File: config.mk
export PLATFORM = ihp-sg13g2
export DESIGN_NAME = arm7tdmi_exception_ctrl
export DESIGN_NICKNAME = d
export VERILOG_FILES = /design/src/rtl/arm7tdmi_exception_ctrl.sv
export SDC_FILE = /design/constraint.sdc
export NUM_CORES = 1
export LEC_CHECK = 0
export BUFFER_PORTS_ARGS = -buffer_cell sg13g2_buf_2
export CORE_UTILIZATION = 43
export DETAILED_ROUTE_END_ITERATION = 7
export GPL_TIMING_DRIVEN = 1
export PLACE_DENSITY = 0.76
export SKIP_CTS_REPAIR_TIMING = 1
export SYNTH_ARGS = -nofsm -noshare
export SYNTH_HDL_FRONTEND = slang
export SYNTH_SLANG_ARGS = --single-unit
export TNS_END_PERCENT = 5
File: constraint.sdc
create_clock -name clk -period 1.24 [get_ports clk]
set_input_delay 0.124 -clock clk [delete_from_list [all_inputs] [get_ports clk]]
set_output_delay 0.124 -clock clk [all_outputs]
set_load 0.02 [all_outputs]
File: src/rtl/arm7tdmi_exception_ctrl.sv
// arm7tdmi_exception_ctrl
// Exception entry controller for an ARM7TDMI-style core. Sync aborts,
// undefined and SWI requests are latched into sticky pending flags.
// IRQ (level or rising-edge latched) and FIQ (through a synchroniser) are
// arbitrated against them. The winner's entry values are registered and
// presented in ENTRY until the pipeline acknowledges. COMMIT then retires
// the entry.
// Optional build macro: ARM7TDMI_HIGH_VECTORS_EN moves the vector base to
// 0xFFFF0000. When it is undefined, the vector base is 0x00000000.

module arm7tdmi_exception_ctrl #(
    parameter int N_IRQ    = 4,
    parameter int IRQ_EDGE = 0,
    parameter int FIQ_SYNC = 2,
    localparam int IW      = (N_IRQ > 1) ? $clog2(N_IRQ) : 1
) (
    input  logic             clk,
    input  logic             rst_n,
    input  logic [N_IRQ-1:0] irq_src,
    input  logic [N_IRQ-1:0] irq_en,
    input  logic             fiq_n,
    input  logic             dabort_req,
    input  logic             pabort_req,
    input  logic             undef_req,
    input  logic             swi_req,
    input  logic [31:0]      cpsr_in,
    input  logic [31:0]      pc_in,
    input  logic             entry_ack,
    output logic             exc_valid,
    output logic             flush_req,
    output logic             busy,
    output logic [31:0]      exc_vector,
    output logic [4:0]       exc_mode,
    output logic [31:0]      exc_lr,
    output logic [31:0]      exc_spsr,
    output logic [31:0]      exc_cpsr,
    output logic [IW-1:0]    irq_id
);

`ifdef ARM7TDMI_HIGH_VECTORS_EN
    localparam logic [31:0] VEC_BASE = 32'hFFFF_0000;
`else
    localparam logic [31:0] VEC_BASE = 32'h0000_0000;
`endif

    typedef enum logic [1:0] {IDLE, ENTRY, COMMIT} state_t;
    typedef enum logic [2:0] {EX_NONE, EX_DABT, EX_FIQ, EX_IRQ, EX_PABT, EX_UND, EX_SWI} exc_t;

    state_t              state_q, state_d;
    exc_t                win_d, win_q;
    logic                pend_dabt, pend_pabt, pend_und, pend_swi;
    logic [FIQ_SYNC-1:0] fiq_sync;
    logic                fiq_s;
    logic [N_IRQ-1:0]    irq_prev, edge_pend, edge_clr, irq_active;
    logic [IW-1:0]       irq_idx;
    logic                fiq_elig, irq_elig, commit;
    logic [31:0]         off_d, lr_d, cpsr_d;
    logic [4:0]          mode_d;

    assign commit     = (state_q == COMMIT);
    assign fiq_s      = fiq_sync[FIQ_SYNC-1];
    assign irq_active = (IRQ_EDGE != 0) ? (edge_pend & irq_en) : (irq_src & irq_en);
    assign fiq_elig   = !fiq_s && !cpsr_in[6];
    assign irq_elig   = !cpsr_in[7] && (irq_active != '0);

    assign exc_valid  = (state_q == ENTRY);
    assign flush_req  = (state_q == ENTRY);
    assign busy       = (state_q != IDLE);

    // FIQ synchroniser chain, idling high (FIQ deasserted)
    always_ff @(posedge clk or negedge rst_n) begin
        if (!rst_n) begin
            fiq_sync <= '1;
        end else begin
            fiq_sync <= {fiq_sync[FIQ_SYNC-2:0], fiq_n};
        end
    end

    // Sticky sync-exception flags: a new pulse outranks the COMMIT clear
    always_ff @(posedge clk or negedge rst_n) begin
        if (!rst_n) begin
            pend_dabt <= 1'b0;
            pend_pabt <= 1'b0;
            pend_und  <= 1'b0;
            pend_swi  <= 1'b0;
        end else begin
            pend_dabt <= dabort_req | (pend_dabt & ~commit);
            pend_pabt <= pabort_req | (pend_pabt & ~commit);
            pend_und  <= undef_req  | (pend_und  & ~commit);
            pend_swi  <= swi_req    | (pend_swi  & ~commit);
        end
    end

    // Only the IRQ source that was taken has its edge flag retired
    always_comb begin
        edge_clr = '0;
        if (commit && (win_q == EX_IRQ) && (IRQ_EDGE != 0)) begin
            edge_clr = N_IRQ'(1) << irq_id;
        end
    end

    // Rising-edge capture of IRQ lines, independent of the enables
    always_ff @(posedge clk or negedge rst_n) begin
        if (!rst_n) begin
            irq_prev  <= '0;
            edge_pend <= '0;
        end else begin
            irq_prev  <= irq_src;
            edge_pend <= (edge_pend & ~edge_clr) | (irq_src & ~irq_prev);
        end
    end

    // Lowest-numbered active IRQ source
    always_comb begin
        irq_idx = '0;
        for (int i = N_IRQ - 1; i >= 0; i--) begin
            if (irq_active[i]) begin
                irq_idx = IW'(i);
            end
        end
    end

    // Fixed-priority arbitration and the entry values of the winner
    always_comb begin
        win_d  = EX_NONE;
        off_d  = 32'h0;
        mode_d = 5'b00000;
        if (pend_dabt) begin
            win_d = EX_DABT;
        end else if (fiq_elig) begin
            win_d = EX_FIQ;
        end else if (irq_elig) begin
            win_d = EX_IRQ;
        end else if (pend_pabt) begin
            win_d = EX_PABT;
        end else if (pend_und) begin
            win_d = EX_UND;
        end else if (pend_swi) begin
            win_d = EX_SWI;
        end
        case (win_d)
            EX_DABT: begin off_d = 32'h10; mode_d = 5'b10111; end
            EX_FIQ:  begin off_d = 32'h1C; mode_d = 5'b10001; end
            EX_IRQ:  begin off_d = 32'h18; mode_d = 5'b10010; end
            EX_PABT: begin off_d = 32'h0C; mode_d = 5'b10111; end
            EX_UND:  begin off_d = 32'h04; mode_d = 5'b11011; end
            EX_SWI:  begin off_d = 32'h08; mode_d = 5'b10011; end
            default: begin off_d = 32'h0;  mode_d = 5'b00000; end
        endcase
        lr_d      = pc_in + ((win_d == EX_DABT) ? 32'd8 : 32'd4);
        cpsr_d    = cpsr_in;
        cpsr_d[4:0] = mode_d;
        cpsr_d[5] = 1'b0;
        cpsr_d[7] = 1'b1;
        if (win_d == EX_FIQ) begin
            cpsr_d[6] = 1'b1;
        end
    end

    // Entry sequencing: wait in ENTRY for the flush acknowledge
    always_comb begin
        state_d = state_q;
        case (state_q)
            IDLE:    if (win_d != EX_NONE) state_d = ENTRY;
            ENTRY:   if (entry_ack) state_d = COMMIT;
            COMMIT:  state_d = IDLE;
            default: state_d = IDLE;
        endcase
    end

    // State register
    always_ff @(posedge clk or negedge rst_n) begin
        if (!rst_n) begin
            state_q <= IDLE;
        end else begin
            state_q <= state_d;
        end
    end

    // Entry values are captured once at arbitration and held thereafter
    always_ff @(posedge clk or negedge rst_n) begin
        if (!rst_n) begin
            win_q      <= EX_NONE;
            exc_vector <= VEC_BASE;
            exc_mode   <= 5'b00000;
            exc_lr     <= 32'h0;
            exc_spsr   <= 32'h0;
            exc_cpsr   <= 32'h0;
            irq_id     <= '0;
        end else if ((state_q == IDLE) && (win_d != EX_NONE)) begin
            win_q      <= win_d;
            exc_vector <= VEC_BASE + off_d;
            exc_mode   <= mode_d;
            exc_lr     <= lr_d;
            exc_spsr   <= cpsr_in;
            exc_cpsr   <= cpsr_d;
            irq_id     <= (win_d == EX_IRQ) ? irq_idx : '0;
        end
    end

endmodule
==> flow_summary.ini, run 1 <==
[route]
viasPerCell = 5.55
wl_metal2_um = 10300
drt_pass1_iterations = 4
dr.max_layer_used = Metal4
wirelength_um = 19400
ant_nets = 0
wl_metal4_um = 548
drcViolationCount = 0
first_iter_violations = 242
wl_metal3_um = 8560
vias = 3693
wl_per_cell_um = 29.2

[cts]
clock-root-buffer = buf_4
path_clk_slew_ns = 0.03
clk_latency_ns = 0.33
cts.sinks = 84
tritoncts = built
h-tree-depth = 4
cts_made_buffers = 17
cts_buffer_depth = 2

[sta]
final_hold_viol_count = 0
drv_fanout = 1
finalMaxSlewViolations = 0
worst_hold_slack_ns = 0.0272
worstMarginPinSlew_ns = 0.254
slew-limit-headroom = 0.899
fin_crit_ns = 1.16
finalSetupViolCount = 0
worst_slack_ns = 0.0754
finClkSkew_ns = 0.00384
fin_crit_sh = 0.939
fmax_mhz = 859
rsz0062_at_grt = true
fin_setup_tns_ns = 0

[cells_and_area]
multi_input_area_um2 = 2630
layoutNonFillerInstCount = 666
layout_commonest_cell = buf_2
final_nets = 736
utilization = 0.625
most-common-layout-cells = 198 x buf_2, 83 x dfrbpq_1, 44 x nand2_1
drive_above_1_share = 0.353
seq_area_um2 = 4120
diodes = 0
synthToLayoutAreaGrowth_pct = 42.3
nFillCells = 812

[floorplanning]
die_x_um = 166
die_h_um = 166
die_area_um2 = 27500
num_io_pins = 218
fp.coreArea_um2 = 16700
num_tap_cells = 0
rows = 34
initial_core_util = 0.439

[worst_setup_path]
endpoint_kind = register
cpMaxStageDelayCell = dlygate4sd3_1
path_cells = dlygate4sd3_1 -> buf_2 -> nor2b_1 -> nor4_1 -> a21o_1 -> buf_8 -> buf_2 -> mux2_1
crit_top_cell = buf_2
cp_slowest_stage_delay_ns = 0.35
worstPathRequired_ns = 1.45
path_max_fanout = 8
cp-start-kind = input pin
critPathKind = in2reg
arrival_ns = 1.38

[placed_design]
placement.io_buffers = 187
pre_cts_ws_ns = -0.0295
place_inst = 595
gp_congestion = 0.597
hpwl_um = 14500

[global_routing]
grt_pass1_wl_um = 26500
grt_pass1_vias = 3587
grtUsageTotal = 0.0860
antenna_found_initial = 0
grt_max_degree = 17
overflow = 0

[synthesis]
synth.distinct_cells = 29
ys_seq_area_frac = 0.560
synthesis.area_um2 = 7350
synth_area_leader_cell = dfrbpq_1
yosys_warnings = 1
synth_area_per_cell_um2 = 18.4
synthCells = 400
synth_seq_cells = 84
yosysTopAreaCellShare = 0.560
synth.top_cells.by_area = dfrbpq_1 56%, mux2_1 8.6%, buf_1 7.4%

[power]
irDropWorstVdd_mv = 10.2
power.leakage_nw = 480
power_density_nw_per_um2 = 1140

[hold_path]
hold_path.class = in2reg

[run]
cap_violations = 0

[status]
status = complete, but fails checks
violations = max-fanout violations
-- cell type report --
cell class,count,area share
clock buffers,17,0.0375
tie cells,30,0.0208
flip-flops and latches,84,0.394
inverters,8,0.00417
multi-input cells,230,0.252
repair buffers,285,0.286
clock inverters,12,0.00625
-- per-stage QoR --
step	total power [W]	cell area (um^2)
after floorplan	0.00809	7560
after global placement	0.00997	9280
after detailed placement	0.0101	9280
after CTS	0.0119	9730
after global routing	0.0125	10500
final	0.0119	10500
-- flip-flops by register name (all words and copies together), names as in the netlist, 2 cells and up --
name        cells
exc_lr         32
exc_spsr       32
fiq_sync        2
exc_cpsr        3
irq_id          2
exc_mode        4
state_q         2
exc_vector      3
-- logic make-up after synthesis --
group / count (synthesis) / synth area share
AND/OR/NAND/NOR: 111 / 0.138
flip-flops: 84 / 0.560
other: 1 / 0.000988
AO/OA/AOI/OAI: 55 / 0.0728
buffers and inverters: 85 / 0.0845
XOR/XNOR: 29 / 0.0573
multiplexers: 35 / 0.0864
-- power by group --
| group | internal, W | switching, W |
|---|---|---|
| registers | 0.00527 | 0.000479 |
| logic | 0.00207 | 0.00239 |
| clock network | 0.00100 | 0.000733 |
| total | 0.00835 | 0.00360 |
-- per-layer routing --
layer   vias up  GRT usage
Metal3       83      0.140
Metal2     1741      0.212
Metal5        -          0
Metal1     1869          -
Metal4        0          0
-- worst paths after layout --
kind	startpoint	endpoint	slack [ns]	cells past startpoint
max	cpsr_in[6]	exc_spsr[5]	0.08	8
max in group asynchronous	rst_n	exc_mode[1]	0.44	4
max reg2reg	pend_dabt	exc_lr[19]	0.08	7
min in group asynchronous	rst_n	exc_spsr[19]	0.36	2
min	pc_in[27]	exc_lr[27]	0.03	3
min reg2reg	fiq_sync[0]	fiq_sync[1]	0.20	0
-- worst max-delay path: cells and delay by family --
family                 cells  cell delay, ns
AOI/OAI and AO/OA          1            0.20
muxes                      1            0.19
buffers and inverters      4            0.69
and+or+nand+nor            2            0.19
-- cell usage after synthesis (all sizes together) --
library cell and n:
dfrbpq 84, and3 2, nand4 19, nor4 6, and4 1, nor2 3, buf 77, a21oi 8
a21o 9, or4 1, mux2 35, inv 8, o21ai 36, nand2 44, tielo 1, or2 3
nand2b 4, nor2b 2, nor3 7, xnor2 7, and2 9, a22oi 2, xor2 22, nand3b 1
nand3 9
Power figures use the tool's default switching activity.
==> run 2, diff against run 1 <==
CORE_ASPECT_RATIO = 0.9   (was unset)
==> flow_summary.ini, run 2 (synthesis results as in run 1) <==
[cells_and_area]
stdcell_area_um2 = 10400
layout_commonest_cell = buf_2
nFillCells = 801
final_nets = 730
utilization = 0.625
diodes = 0
largestRegisters = exc_lr x32, exc_spsr x32, exc_mode x4
drive_above_1_share = 0.361
multi_input_area_um2 = 2640
synthToLayoutAreaGrowth_pct = 41.4
seq_area_um2 = 4120
most-common-layout-cells = 198 x buf_2, 83 x dfrbpq_1, 44 x nand2_1

[floorplanning]
die_area_um2 = 27500
die_x_um = 173
num_io_pins = 218
num_tap_cells = 0
fp.coreArea_um2 = 16600
rows = 32
die_h_um = 159
initial_core_util = 0.442

[route]
drcViolationCount = 0
drt_pass1_iterations = 4
wl_per_cell_um = 30.0
viasPerCell = 5.57
ant_nets = 0
first_iter_violations = 197
wirelength_um = 19800
vias = 3675

[sta]
fin_crit_sh = 0.959
fin_crit_ns = 1.19
fmax_mhz = 841
finalSetupViolCount = 0
worstMarginPinSlew_ns = 0.230
finClkSkew_ns = 0.00547
drv_fanout = 1
slew-limit-headroom = 0.908
finalMaxSlewViolations = 0
rsz0062_at_grt = true
worst_slack_ns = 0.0508
final_hold_viol_count = 0

[worst_setup_path]
worstPathRequired_ns = 1.45
crit_top_cell = o21ai_1
cp_top_family = buffers and inverters
cp_slowest_stage_delay_ns = 0.21
endpoint_kind = register
cp-start-kind = register
cpMaxStageDelayCell = dfrbpq_2
path_cells = o21ai_1 -> nor4_2 -> buf_2 -> buf_8 -> buf_1 -> nand4_1 -> xor2_1 -> o21ai_1
path_max_fanout = 8
arrival_ns = 1.40
critPathKind = reg2reg
cp.buffers_inverters = 3

[global_routing]
grt_pass1_vias = 3715
grtUsageTotal = 0.0837
grt_pass1_wl_um = 26100
grt_max_degree = 17
antenna_found_initial = 0
overflow = 0

[placed_design]
hpwl_um = 14600
placement.io_buffers = 187
pre_cts_ws_ns = -0.00588
gp_congestion = 0.561
postPlaceCellArea_um2 = 9180

[power]
power_density_nw_per_um2 = 1140
switchingPower_w = 0.00364
switching_share = 0.306
seq_power_share = 0.485
clkPwrFrac = 0.146
p_int_w = 0.00824
power.leakage_nw = 478
irDropWorstVdd_mv = 11.6
p_comb_frac = 0.369

[cts]
cts.sinks = 84
clk_latency_ns = 0.33
cts_made_buffers = 17
cts_buffer_depth = 2
clock-root-buffer = buf_4
path_clk_slew_ns = 0.04
h-tree-depth = 4
tritoncts = built

[run]
cap_violations = 0

[status]
status = complete, but fails checks
violations = max-fanout violations

[hold_path]
hold_path.class = in2async
run 2: cell types whose count changed in the layout (fill, tap and decap cells not counted), sizes merged:
cell / before / now
dlygate4sd3: 42 / 40
buf: 260 / 256
run 2: layer usage:
layer	global-route usage	wire (um)	part of all wire	up-vias
Metal3	0.155	9740	0.49	85
Metal1	-	-	-	1856
Metal4	0	543	0.027	0
Metal5	0	0	0	-
Metal2	0.181	9540	0.48	1734
run 2: worst paths after layout:
check | from | slack, ns | cells after the start | endpoint
setup / recovery | pend_dabt | 0.05 | 8 | exc_lr[19]
hold / removal | rst_n | 0.04 | 1 | exc_spsr[27]
setup reg to reg | pend_dabt | 0.05 | 8 | exc_lr[19]
hold reg to reg | fiq_sync[0] | 0.19 | 0 | fiq_sync[1]
max in group asynchronous | rst_n | 0.75 | 3 | exc_lr[27]
min in group clk | pc_in[31] | 0.04 | 3 | exc_lr[31]
run 2: area by class of cell:
class	count	area share
timing repair buffer	279	0.280
clock buffer	17	0.0377
multi-input combinational	230	0.254
sequential	84	0.396
inverter	8	0.00419
clock inverter	12	0.00629
tie	30	0.0210
run 2: worst reg2reg max path, stage by stage, from the launching register on:
cell,delay (ns)
dfrbpq_2,0.21
o21ai_1,0.11
nor4_2,0.11
buf_2,0.14
buf_8,0.09
buf_1,0.07
nand4_1,0.12
xor2_1,0.13
o21ai_1,0.09
run 2: stage by stage:
stage	hold slack, ns	cells	power, W	setup TNS, ns
finish	0.0353	660	0.0119	0
global route	0.0134	660	0.0124	-0.158
CTS	-0.106	616	0.0117	-0.329
detailed placement	0.186	587	0.00996	-0.00832
global placement	0.192	587	0.00987	0
floorplan	0.175	429	0.00809	0
run 2: power groups by stage:
stage | Clock [W] | Combinational (W) | Sequential, W
3_5_place_dp | 0 | 0.00420 | 0.00576
4_1_cts | 0.00176 | 0.00422 | 0.00573
6_report | 0.00173 | 0.00439 | 0.00576
5_1_grt | 0.00186 | 0.00469 | 0.00585
2_1_floorplan | 0 | 0.00181 | 0.00628
3_3_place_gp | 0 | 0.00414 | 0.00573
==> run 3, diff against run 2 <==
CORE_UTILIZATION = 40   (was 43)
PLACE_DENSITY = 0.71   (was 0.76)
==> flow_summary.ini, run 3 (synthesis results as in run 1) <==
[status]
status = complete, but fails checks
violations = max-fanout violations

[route]
wl_metal4_um = 58
wl_metal3_um = 9520
drt_pass1_iterations = 4
vias = 3391
ant_nets = 0
first_iter_violations = 154
wirelength_um = 18100
wl_metal2_um = 8520
drcViolationCount = 0
wl_per_cell_um = 28.6
viasPerCell = 5.36

[cells_and_area]
drive_above_1_share = 0.363
final_nets = 703
layout_commonest_cell = buf_2
nFillCells = 938
utilization = 0.575
most-common-layout-cells = 199 x buf_2, 83 x dfrbpq_1, 44 x nand2_1
synthToLayoutAreaGrowth_pct = 39.1
layoutNonFillerInstCount = 633
multi_input_area_um2 = 2620
stdcell_area_um2 = 10200
largestRegisters = exc_lr x32, exc_spsr x32, exc_mode x4
seq_area_um2 = 4120
diodes = 0

[floorplanning]
die_x_um = 178
die_area_um2 = 29100
fp.coreArea_um2 = 17800
num_tap_cells = 0
num_io_pins = 218
initial_core_util = 0.413
rows = 33
die_h_um = 164

[sta]
fmax_mhz = 872
fin_crit_sh = 0.925
rsz0062_at_grt = false
finClkSkew_ns = 0.00879
fin_crit_ns = 1.15
finalSetupViolCount = 0
drv_fanout = 1
final_hold_viol_count = 0
worst_hold_slack_ns = 0.00625
finalMaxSlewViolations = 0
slew-limit-headroom = 0.899
worstMarginPinSlew_ns = 0.254

[worst_setup_path]
critPathKind = reg2reg
r2r-start = pend_dabt
cp_slowest_stage_delay_ns = 0.21
r2r_slack_ns = 0.09
worstPathRequired_ns = 1.41
cpMaxStageDelayCell = dfrbpq_2
arrival_ns = 1.31
path_cells = o21ai_1 -> nor4_2 -> buf_8 -> buf_8 -> nand4_1 -> xor2_1 -> o21ai_1
endpoint_kind = register
rr_worst_depth = 7
path_max_fanout = 8
r2r_end = exc_lr[17]
cp-start-kind = register

[placed_design]
place_inst = 589
postPlaceCellArea_um2 = 9180
gp_congestion = 0.562
placement.io_buffers = 187
hpwl_um = 14700

[global_routing]
grt_pass1_vias = 3762
antenna_found_initial = 0
grt_max_degree = 17
grtUsageTotal = 0.0808
overflow = 0
grt_pass1_wl_um = 26300

[cts]
cts_made_buffers = 17
tritoncts = built
path_clk_slew_ns = 0.03
clk_latency_ns = 0.29
cts_buffer_depth = 2
clock-root-buffer = buf_8
h-tree-depth = 4
cts.sinks = 84

[hold_path]
hold_path.class = in2reg
min_to = pend_pabt
hold_start = pabort_req
hold_path_depth = 2

[power]
irDropWorstVdd_mv = 10.7
finalPower_w = 0.0128
power_density_nw_per_um2 = 1250
power.leakage_nw = 553

[run]
cap_violations = 0
[run 3: cell count changes in the layout (fill, tap and decap cells not counted), sizes merged]
cell	previous run	this run
dlygate4sd3	40	11
buf	256	258
[run 3: cell type report]
| type | instances | area share |
|---|---|---|
| Inverter | 8 | 0.00426 |
| Clock buffer | 17 | 0.0733 |
| Tie cell | 30 | 0.0213 |
| Clock inverter | 12 | 0.00639 |
| Timing Repair Buffer | 252 | 0.236 |
| Multi-Input combinational cell | 230 | 0.256 |
| Sequential cell | 84 | 0.403 |
[run 3: per-stage QoR]
stage,TNS (ns),worst slack (ns)
2_1_floorplan,0,0.0254
3_3_place_gp,0,0.000152
3_5_place_dp,-0.0533,-0.0294
4_1_cts,-0.0770,-0.0165
5_1_grt,0,0.000395
6_report,0,0.0926
[run 3: critical path: cells and delay by family (launching register included)]
family	cells	cell delay, ns
xor+xnor	1	0.13
compound gates	2	0.21
flops	1	0.21
buf+inv	2	0.21
simple gates	2	0.27
[run 3: layer usage]
layer	vias to the layer above	track usage	share of wire
Metal4	0	0	0.0032
Metal1	1803	-	-
Metal2	1566	0.173	0.47
Metal3	22	0.151	0.53
Metal5	-	0	0
[run 3: worst max-delay path by stage]
stage,startpoint,endpoint,slack [ns],cells after the start
5_1_grt,pend_dabt,exc_lr[10],0.0004,8
2_1_floorplan,pend_dabt,exc_lr[25],0.03,6
6_report,pend_dabt,exc_lr[17],0.09,7
4_1_cts,pend_dabt,exc_lr[27],-0.02,7
3_5_place_dp,pend_dabt,exc_lr[27],-0.03,7
3_3_place_gp,pend_dabt,exc_lr[14],0.0002,7
[run 3: where the power goes]
| group | internal (W) | switching (W) |
|---|---|---|
| registers | 0.00528 | 0.000482 |
| clock network | 0.00196 | 0.000906 |
| logic | 0.00188 | 0.00231 |
